`src/rtl/ntt_pkg.sv`:
```
// ntt_pkg: shared constants, FSM state type and coefficient-mapping helpers
// for the NTT address generator.
//   LANES     - butterflies scheduled per beat
//   BANK_W    - bank-select / lane-index width
//   IDX_W     - working width for coefficient indices (covers LOGN up to 10)
//   IDX_IDENT - identity lane-select vector {7,6,5,4,3,2,1,0}
//   digit_bank(i)     - sum of 3-bit digits of i, mod 8
//   insert_zero(t, p) - t with a 0 bit inserted at position p
package ntt_pkg;

  localparam int unsigned LANES  = 8;
  localparam int unsigned BANK_W = 3;
  localparam int unsigned IDX_W  = 16;

  localparam logic [LANES*BANK_W-1:0] IDX_IDENT = 24'hFAC688;

  typedef enum logic [1:0] {
    IDLE = 2'd0,
    RUN  = 2'd1,
    DONE = 2'd2
  } state_e;

  function automatic logic [BANK_W-1:0] digit_bank(input logic [IDX_W-1:0] i);
    logic [BANK_W-1:0] acc;
    acc = '0;
    for (int unsigned d = 0; d < 5; d++) begin
      acc = acc + i[3*d +: 3];
    end
    acc = acc + {2'b00, i[IDX_W-1]};
    return acc;
  endfunction

  function automatic logic [IDX_W-1:0] insert_zero(input logic [IDX_W-1:0] t,
                                                   input logic [3:0]       p);
    logic [IDX_W-1:0] lo;
    lo = (IDX_W'(1) << p) - IDX_W'(1);
    return ((t & ~lo) << 1) | (t & lo);
  endfunction

endpackage

```
`src/rtl/ntt_lane_addr.sv`:
```
// ntt_lane_addr: combinational mapping of one butterfly lane.
// From stage s and group counter g, forms the lane's top/bottom coefficient
// indices and returns their in-bank addresses and bank numbers.
//   i_stage  - stage s (0..LOGN-1)
//   i_grp    - group counter g within the stage
//   o_addr_a - in-bank address of the top element (port A)
//   o_addr_b - in-bank address of the bottom element (port B)
//   o_bank_a - bank holding the top element
//   o_bank_b - bank holding the bottom element
module ntt_lane_addr
  import ntt_pkg::*;
#(
  parameter int unsigned LOGN = 8,
  parameter int unsigned LANE = 0,
  parameter int unsigned ADW  = LOGN - 3
) (
  input  logic [3:0]        i_stage,
  input  logic [LOGN-5:0]   i_grp,
  output logic [ADW-1:0]    o_addr_a,
  output logic [ADW-1:0]    o_addr_b,
  output logic [BANK_W-1:0] o_bank_a,
  output logic [BANK_W-1:0] o_bank_b
);

  localparam logic [2:0] K = 3'(LANE);

  logic [3:0]      w_p;
  logic [LOGN-2:0] w_t;
  logic [LOGN-1:0] w_top;
  logic [LOGN-1:0] w_bot;

  always_comb begin
    w_p = 4'(LOGN - 1) - i_stage;
    w_t = '0;
    if (w_p >= 4'd3) begin
      w_t = {i_grp, K};
    end else begin
      // Short pair distances: lane index lands in the second 3-bit digit so
      // the lanes still spread across all eight banks.
      w_t[1:0] = i_grp[1:0];
      w_t[4:2] = K;
      for (int unsigned b = 5; b < LOGN - 1; b++) begin
        w_t[b] = i_grp[b-3];
      end
    end
    w_top = LOGN'(insert_zero(IDX_W'(w_t), w_p));
    w_bot = w_top + (LOGN'(1) << w_p);
  end

  assign o_addr_a = w_top[LOGN-1:3];
  assign o_addr_b = w_bot[LOGN-1:3];
  assign o_bank_a = digit_bank(IDX_W'(w_top));
  assign o_bank_b = digit_bank(IDX_W'(w_bot));

endmodule

```
`src/rtl/ntt_addr_gen.sv`:
```
// ntt_addr_gen: per-beat address and bank-select generator for the
// 8-butterfly NTT datapath (port A = top elements, port B = bottom elements).
//   clk, rst_n     - clock, synchronous active-low reset
//   start          - begin a transform (honoured only when idle)
//   out_ready      - downstream accepts the current beat
//   out_valid      - beat outputs valid
//   addr_a/addr_b  - lane k in-bank address at [k*ADW +: ADW]
//   idx_a/idx_b    - bank b lane select at [3b +: 3]
//   stage          - stage of the current beat
//   last           - final beat of the transform
//   busy           - transform in progress
//   done           - one-cycle completion pulse
module ntt_addr_gen
  import ntt_pkg::*;
#(
  parameter int unsigned LOGN = 8,
  parameter int unsigned ADW  = LOGN - 3
) (
  input  logic                    clk,
  input  logic                    rst_n,
  input  logic                    start,
  input  logic                    out_ready,
  output logic                    out_valid,
  output logic [LANES*ADW-1:0]    addr_a,
  output logic [LANES*ADW-1:0]    addr_b,
  output logic [LANES*BANK_W-1:0] idx_a,
  output logic [LANES*BANK_W-1:0] idx_b,
  output logic [3:0]              stage,
  output logic                    last,
  output logic                    busy,
  output logic                    done
);

  localparam int unsigned GW     = LOGN - 4;
  localparam logic [3:0]  S_LAST = 4'(LOGN - 1);

  state_e                  r_state;
  logic [3:0]              r_s;
  logic [GW-1:0]           r_g;
  logic                    r_valid;
  logic                    r_last;
  logic [LANES*ADW-1:0]    r_addr_a;
  logic [LANES*ADW-1:0]    r_addr_b;
  logic [LANES*BANK_W-1:0] r_idx_a;
  logic [LANES*BANK_W-1:0] r_idx_b;

  logic                    w_hs;
  logic                    w_load;
  logic [3:0]              w_s_nxt;
  logic [GW-1:0]           w_g_nxt;
  logic                    w_last_nxt;
  logic [ADW-1:0]          w_la_a [LANES];
  logic [ADW-1:0]          w_la_b [LANES];
  logic [BANK_W-1:0]       w_lb_a [LANES];
  logic [BANK_W-1:0]       w_lb_b [LANES];
  logic [LANES*ADW-1:0]    w_addr_a;
  logic [LANES*ADW-1:0]    w_addr_b;
  logic [LANES*BANK_W-1:0] w_idx_a;
  logic [LANES*BANK_W-1:0] w_idx_b;

  // The single output register stage is loaded with the beat that will be
  // presented next, so the lane mapping is driven from the next counters.
  always_comb begin
    w_hs    = r_valid & out_ready;
    w_load  = 1'b0;
    w_s_nxt = r_s;
    w_g_nxt = r_g;
    if (r_state == IDLE && start) begin
      w_load  = 1'b1;
      w_s_nxt = '0;
      w_g_nxt = '0;
    end else if (r_state == RUN && w_hs && !r_last) begin
      w_load = 1'b1;
      if (r_g == '1) begin
        w_g_nxt = '0;
        w_s_nxt = r_s + 4'd1;
      end else begin
        w_g_nxt = r_g + GW'(1);
      end
    end
    w_last_nxt = (w_s_nxt == S_LAST) && (w_g_nxt == '1);
  end

  for (genvar k = 0; k < LANES; k++) begin : g_lane
    ntt_lane_addr #(
      .LOGN (LOGN),
      .LANE (k),
      .ADW  (ADW)
    ) u_lane (
      .i_stage  (w_s_nxt),
      .i_grp    (w_g_nxt),
      .o_addr_a (w_la_a[k]),
      .o_addr_b (w_la_b[k]),
      .o_bank_a (w_lb_a[k]),
      .o_bank_b (w_lb_b[k])
    );
    assign w_addr_a[k*ADW +: ADW] = w_la_a[k];
    assign w_addr_b[k*ADW +: ADW] = w_la_b[k];
  end

  // Lane banks form a permutation, so scattering each lane number into the
  // slot of its bank yields idx[b] = (b - c) mod 8 directly.
  always_comb begin
    w_idx_a = '0;
    w_idx_b = '0;
    for (int unsigned k = 0; k < LANES; k++) begin
      w_idx_a[BANK_W*w_lb_a[k] +: BANK_W] = BANK_W'(k);
      w_idx_b[BANK_W*w_lb_b[k] +: BANK_W] = BANK_W'(k);
    end
  end

  always_ff @(posedge clk) begin
    if (!rst_n) begin
      r_state  <= IDLE;
      r_s      <= '0;
      r_g      <= '0;
      r_valid  <= 1'b0;
      r_last   <= 1'b0;
      r_addr_a <= '0;
      r_addr_b <= '0;
      r_idx_a  <= IDX_IDENT;
      r_idx_b  <= IDX_IDENT;
    end else begin
      if (w_load) begin
        r_s      <= w_s_nxt;
        r_g      <= w_g_nxt;
        r_addr_a <= w_addr_a;
        r_addr_b <= w_addr_b;
        r_idx_a  <= w_idx_a;
        r_idx_b  <= w_idx_b;
        r_last   <= w_last_nxt;
        r_valid  <= 1'b1;
      end
      case (r_state)
        IDLE: if (start) r_state <= RUN;
        RUN: begin
          if (w_hs && r_last) begin
            r_state <= DONE;
            r_valid <= 1'b0;
            r_last  <= 1'b0;
          end
        end
        DONE:    r_state <= IDLE;
        default: r_state <= IDLE;
      endcase
    end
  end

  assign out_valid = r_valid;
  assign addr_a    = r_addr_a;
  assign addr_b    = r_addr_b;
  assign idx_a     = r_idx_a;
  assign idx_b     = r_idx_b;
  assign stage     = r_s;
  assign last      = r_last;
  assign busy      = (r_state == RUN);
  assign done      = (r_state == DONE);

endmodule

```
`config.mk`:
```
export PLATFORM = asap7
export DESIGN_NAME = ntt_addr_gen
export DESIGN_NICKNAME = d
export VERILOG_FILES = /design/src/rtl/ntt_pkg.sv /design/src/rtl/ntt_lane_addr.sv /design/src/rtl/ntt_addr_gen.sv
export SDC_FILE = /design/constraint.sdc
export NUM_CORES = 1
export LEC_CHECK = 0
export BUFFER_PORTS_ARGS = -buffer_cell BUFx3_ASAP7_75t_R
export CAP_MARGIN = 10
export CORE_ASPECT_RATIO = 1.4
export CORE_MARGIN = 1.5
export CORE_UTILIZATION = 55
export CORNER = TC
export CTS_CLUSTER_SIZE = 12
export DETAILED_ROUTE_END_ITERATION = 12
export GPL_TIMING_DRIVEN = 0
export PLACE_DENSITY = 0.9
export SYNTH_ARGS = -nofsm -noshare
export SYNTH_HDL_FRONTEND = slang
export SYNTH_SLANG_ARGS = --single-unit
```
`constraint.sdc`:
```
# times in ps, capacitances in fF
create_clock -name clk -period 670 [get_ports clk]
set_input_delay 134 -clock clk [delete_from_list [all_inputs] [get_ports clk]]
set_output_delay 134 -clock clk [all_outputs]
set_load 2 [all_outputs]
```
==> impl_metrics.tcl, run 1 <==
set metrics [dict create \
    vias 4718 \
    status "completed" \
    area_growth_syn_to_layout_pct 28.3 \
    syn_avg_cell_area_um2 0.118 \
    port_buffers 139 \
    min_path_cells 1 \
    clk_latency_ps 62 \
    min_path_type "flip-flop to flip-flop" \
    dp.final_hpwl_um 1190 \
    synthSimpleGateAreaFrac_pct 21.0 \
    whs_ps 52.0 \
    grt-ovfl-total 0 \
    r2r_end "idx_b[20]$_SDFFE_PN1P_" \
    postLayoutCoreUtil_pct 72.0 \
    endpoint_kind "flip-flop" \
    rsz0062_at_grt "false" \
    syn_nets 489 \
    worstMarginPinSlew_ps 107 \
    ir_drop_uv 1910 \
    slew_violations 0 \
    critPathKind "input pin to flip-flop" \
    synth_compound_area_share_pct 28.5 \
    drtIter0Drc 98 \
    wl_per_cell_um 1.95 \
    synth_comb_area_leader "compound AO/OA/AOI/OAI gates" \
    postRouteAntennaNets 0 \
    hp-start "idx_a[19]$_SDFFE_PN1P_" \
    start_util_pct 56.1 \
    required_ps 718 \
    layout_common_cells "144 x BUFx3, 106 x BUFx2, 56 x DFFHQNx1" \
    track_usage_pct 9.46 \
    cts_setup_buffers 0 \
    ys_seq_elements 56 \
    numCtsBuffers 5 \
    firstDrtPassIters 4 \
    gp_congestion 0.562 \
    cts_buffer_depth 2 \
    antennaDiodeCount 0 \
    grt_pass1_vias 4374 \
    fillers 536 \
    cp_max_fo 10 \
    die_area_um2 175 \
    die_w_um 11.6 \
    tns_ps 0 \
    wl_m4_um 114 \
    cts_tree "built" \
    drc 0 \
    startpoint_type "input pin" \
    min_period_ps 505 \
    ff2ff_path_depth 12 \
    rrSetupSlack_ps 169 \
    final_common_cell "BUFx3" \
    pre_cts_ws_ps 106 \
    instances_no_fill 720 \
    min_period_over_period_pct 75.3 \
    routed_via_density 6.55 \
    synth_adder_area_share_pct 0.458 \
    final_hold_viol_count 0 \
    yosys.area_share.xor_xnor_pct 2.55 \
    die_h_um 15.1 \
    post_cts_resized 0 \
    rows 44 \
    cp.arrival_ps 552 \
    p_per_area_nw_per_um2 3220 \
    grt_start_max_net_pins 19 \
    relSlewSlack_pct 66.7 \
    r2r_start "r_state[1]$_SDFFE_PN0P_" \
    m3WireLength_um 780 \
    synthCells 485 \
    synth_cell_types 42 \
    max_freq_mhz 1980 \
    dp_cells 712 \
    core-area_um2 102 \
    root_buffer "BUFx4" \
    fin_skew_ps 5.07 \
    cts.sinks 56 \
    holdPathEnd "idx_a[19]$_SDFFE_PN1P_" \
    p_leak_uw 0.0835 \
    ios 140 \
    final_nets 635 \
    cts_max_level 2 \
    drv_cap 0 \
    yosys_warnings 1 \
    routed_wl_um 1410 \
    hold_buffers 0 \
    netlist_area_um2 57.3 \
    worst_slack_ps 165 \
    ys_seq_area_share_pct 28.5 \
    path_clk_slew_ps 31 \
    drive_gt1_share_pct 57.4 \
    finalSetupViolCount 0 \
    wl_m2_um 439 \
    grt_pass1_wl_um 2170 \
]
==> worst max-delay path by stage <==
stage / start / end / slack [ps]
2_1_floorplan: out_ready / idx_b[5]$_SDFFE_PN0P_ / 152
3_3_place_gp: out_ready / idx_b[20]$_SDFFE_PN1P_ / 111
3_5_place_dp: out_ready / idx_b[20]$_SDFFE_PN1P_ / 106
4_1_cts: out_ready / idx_b[20]$_SDFFE_PN1P_ / 175
5_1_grt: r_state[1]$_SDFFE_PN0P_ / idx_b[20]$_SDFFE_PN1P_ / 164
6_report: out_ready / idx_b[20]$_SDFFE_PN1P_ / 165
==> power breakdown <==
part,switching (uW),internal (uW),leakage (uW)
Clock,33.6,35.8,0.00176
Sequential,1.76,104,0.0124
Combinational,30.1,31.9,0.0694
Total,65.5,171,0.0835
==> sequential cells by signal, indices dropped and copies added, names as in the netlist <==
| register | cells |
|---|---|
| idx_a | 14 |
| idx_b | 14 |
| addr_a | 8 |
| addr_b | 8 |
| r_g | 4 |
| stage | 4 |
| r_state | 2 |
| last | 1 |
| out_valid | 1 |
==> layer usage <==
metal,vias to the layer above,GRT usage [%],share of wire (%)
M1,1870,-,-
M7,-,0,0
M6,0,0,0
M2,2430,17.0,31
M3,327,22.8,55
M5,0,2.96,5.1
M4,91,2.30,8.1
==> cells by family after synthesis <==
logic type      Yosys count
buf+inv                 169
simple gates            127
compound gates          122
flops                    56
xor+xnor                  9
fa+ha+maj                 2
==> critical path: stages <==
cell and delay, ps:
BUFx3 13, INVx1 9, OR5x1 48, BUFx3 28
OR4x1 39, BUFx3 26, XNOR2x2 39, AND4x1 37
AO221x1 41, OA21x2 33, BUFx2 42, OA21x2 32
OA31x2 26
==> synth_stat cells <==
cell type	number	area, um2
OR3x1	23	2.01
AOI22x1	3	0.437
AO31x2	6	1.40
AND2x2	26	2.27
XNOR2x1	1	0.175
AO21x1	23	2.01
AO22x1	3	0.394
AND5x1	1	0.117
AO211x2	2	0.467
MAJx2	2	0.262
OA211x2	18	2.10
AOI21x1	6	0.700
AO221x1	5	0.729
OR2x2	4	0.350
INVx3	1	0.0729
AOI221x1	2	0.408
OA21x2	18	1.84
OA33x2	1	0.146
AND3x1	23	2.01
INVx1	54	2.36
NAND3x1	4	0.642
AO22x2	2	0.292
OAI21x1	10	1.17
OA31x2	12	2.62
OR4x1	5	0.510
BUFx6f	1	0.146
AOI211x1	4	0.700
OR5x1	2	0.233
XNOR2x2	7	1.12
NOR2x1	6	0.525
AND3x2	1	0.102
AO32x1	5	0.583
AND4x1	7	0.714
NAND2x1	20	1.75
BUFx3	5	0.437
NOR3x1	5	0.802
XOR2x2	1	0.160
BUFx2	106	7.73
OA222x2	1	0.175
INVx2	2	0.117
DFFHQNx1	56	16.3
OAI22x1	1	0.146
==> cell type report <==
| type | instances | area, um2 | area share [%] |
|---|---|---|---|
| Clock buffer | 7 | 1.15 | 1.57 |
| Multi-Input combinational cell | 260 | 30.1 | 40.9 |
| Sequential cell | 56 | 16.3 | 22.2 |
| Timing Repair Buffer | 139 | 12.2 | 16.6 |
| Inverter | 57 | 2.55 | 3.47 |
| Tap cell | 88 | 2.57 | 3.49 |
| Buffer | 112 | 8.31 | 11.3 |
| Clock inverter | 1 | 0.321 | 0.437 |
==> stage by stage <==
step	power (uW)	cell area, um2
floorplan	148	57.3
global placement	171	72.0
detailed placement	172	72.0
CTS	237	73.5
global route	243	73.5
finish	237	73.5
Note: power is estimated with default switching activity, not from simulation.
==> inputs of run 2 (changes only) <==
--- a/config.mk
+++ b/config.mk
@@ -9,12 +9,12 @@
 export CAP_MARGIN = 10
 export CORE_ASPECT_RATIO = 1.4
 export CORE_MARGIN = 1.5
-export CORE_UTILIZATION = 55
+export CORE_UTILIZATION = 52
 export CORNER = TC
 export CTS_CLUSTER_SIZE = 12
 export DETAILED_ROUTE_END_ITERATION = 12
 export GPL_TIMING_DRIVEN = 0
-export PLACE_DENSITY = 0.9
+export PLACE_DENSITY = 0.86
 export SYNTH_ARGS = -nofsm -noshare
 export SYNTH_HDL_FRONTEND = slang
 export SYNTH_SLANG_ARGS = --single-unit
==> constraint.sdc (replaced) <==
# times in ps, capacitances in fF
create_clock -name clk -period 530 [get_ports clk]
set_input_delay 106 -clock clk [delete_from_list [all_inputs] [get_ports clk]]
set_output_delay 106 -clock clk [all_outputs]
set_load 2 [all_outputs]
==> impl_metrics.tcl, run 2 (same netlist as run 1, synthesis figures left out) <==
set metrics [dict create \
    drive_gt1_share_pct 57.4 \
    rows 45 \
    final_nets 635 \
    finalSetupViolCount 0 \
    cp.arrival_ps 548 \
    postRouteAntennaNets 0 \
    ir_drop_uv 1680 \
    antennaDiodeCount 0 \
    critPathKind "flip-flop to flip-flop" \
    root_buffer "BUFx4" \
    cp_max_fo 10 \
    cts_buffer_depth 2 \
    routed_via_density 6.61 \
    drv_cap 0 \
    die_w_um 11.9 \
    min_period_over_period_pct 94.1 \
    numCtsBuffers 5 \
    worstMarginPinSlew_ps 112 \
    grt_start_max_net_pins 18 \
    postLayoutCoreUtil_pct 67.7 \
    p_int_uw 194 \
    relSlewSlack_pct 64.9 \
    start_util_pct 53.2 \
    vias 4770 \
    critPathMaxStageDelay_ps 75 \
    swShare_pct 29.5 \
    whs_ps 51.8 \
    routed_wl_um 1360 \
    drtIter0Drc 119 \
    power_frac_seq_pct 48.4 \
    min_path_type "flip-flop to flip-flop" \
    cts_setup_buffers 0 \
    max_freq_mhz 2000 \
    grt-ovfl-total 0 \
    core-area_um2 108 \
    firstDrtPassIters 4 \
    gp_congestion 0.557 \
    crit_chain "INVx2 -> OR5x1 -> BUFx3 -> OR4x1 -> BUFx3 -> XNOR2x2 -> AND4x1 -> AO221x1 -> OA21x2 -> BUFx2 -> OA21x2 -> OA31x2" \
    wl_per_cell_um 1.88 \
    switchingPower_uw 81.1 \
    grt_pass1_wl_um 2140 \
    dp.final_hpwl_um 1170 \
    endpoint_kind "flip-flop" \
    crit_slowest_cell "DFFHQNx1" \
    layout_common_cells "144 x BUFx3, 106 x BUFx2, 56 x DFFHQNx1" \
    cts_max_level 2 \
    min_period_ps 499 \
    p_per_area_nw_per_um2 3780 \
    instances_no_fill 722 \
    die_area_um2 183 \
    drc 0 \
    status "completed" \
    cts.sinks 56 \
    startpoint_type "flip-flop" \
    post_cts_resized 0 \
    slew_violations 0 \
    track_usage_pct 8.90 \
    required_ps 579 \
    clk_latency_ps 61 \
    p_leak_uw 0.0827 \
    cpLargestDelayFamily "compound AO/OA/AOI/OAI gates" \
    path_buf_inv 4 \
    worst_slack_ps 31.0 \
    grt_pass1_vias 4249 \
    die_h_um 15.4 \
    final_common_cell "BUFx3" \
    ios 140 \
    cts_tree "built" \
    rsz0062_at_grt "false" \
    final_hold_viol_count 0 \
    path_clk_slew_ps 33 \
    port_buffers 139 \
    hold_buffers 0 \
    combinationalPowerShare_pct 28.5 \
    pre_cts_ws_ps -8.36 \
    clock_power_share_pct 23.1 \
    area_growth_syn_to_layout_pct 27.2 \
    dp_cells 714 \
    fin_skew_ps 4.69 \
]
-- run 2: cell count changes in the layout (fill, tap and decap cells not counted) --
cell and change:
BUFx4f +1, CKINVDCx5p33 -1, INVx3 +1, BUFx24 -1, BUFx10 -1, INVx5 +1
-- run 2: metrics by stage --
stage | power [uW] | TNS [ps] | area [um2]
2_1_floorplan | 188 | 0 | 57.3
3_3_place_gp | 217 | -5.63 | 72.1
3_5_place_dp | 218 | -33.9 | 72.1
4_1_cts | 276 | 0 | 72.9
5_1_grt | 282 | 0 | 72.9
6_report | 275 | 0 | 72.9
-- run 2: routing by layer --
layer  track usage [%]  wire length (um)  vias to the layer above  share of wire (%)
M7                   0                 0                        -                  0
M2                16.8               430                     2487                 32
M4                2.40               123                       89                9.1
M5                2.64                63                        0                4.6
M6                   0                 0                        0                  0
M1                   -                 -                     1870                  -
M3                20.6               741                      324                 55
-- run 2: layout make-up --
| class | instances | area [um2] |
|---|---|---|
| Tap cell | 90 | 2.62 |
| Sequential cell | 56 | 16.3 |
| Inverter | 57 | 2.55 |
| Timing Repair Buffer | 139 | 12.2 |
| Multi-Input combinational cell | 260 | 30.1 |
| Fill cell | 549 | 34.7 |
| Clock buffer | 6 | 0.627 |
| Clock inverter | 2 | 0.175 |
| Buffer | 112 | 8.31 |
-- run 2: power by group through the flow --
stage | Clock [uW] | Combinational, uW | Sequential, uW
after floorplan | 0 | 49.2 | 138
after global placement | 0 | 78.0 | 139
after detailed placement | 0 | 79.1 | 139
after CTS | 63.8 | 79.3 | 133
after global routing | 66.6 | 81.9 | 133
final | 63.6 | 78.4 | 133
-- run 2: final timing paths --
| kind | start | endpoint | slack, ps | depth (start not counted) |
|---|---|---|---|---|
| worst max-delay path | r_state[1]$_SDFFE_PN0P_ | idx_b[20]$_SDFFE_PN1P_ | 31 | 12 |
| worst max register to register | r_state[1]$_SDFFE_PN0P_ | idx_b[20]$_SDFFE_PN1P_ | 31 | 12 |
| worst min-delay path | idx_a[19]$_SDFFE_PN1P_ | idx_a[19]$_SDFFE_PN1P_ | 52 | 1 |
| worst min register to register | idx_a[19]$_SDFFE_PN1P_ | idx_a[19]$_SDFFE_PN1P_ | 52 | 1 |
-- run 2: worst reg2reg max path, stage by stage, from the launching register on --
cell and delay [ps]:
DFFHQNx1 75, INVx2 16, OR5x1 49, BUFx3 28, OR4x1 40, BUFx3 27
XNOR2x2 40, AND4x1 40, AO221x1 41, OA21x2 32, BUFx2 42, OA21x2 32
OA31x2 26
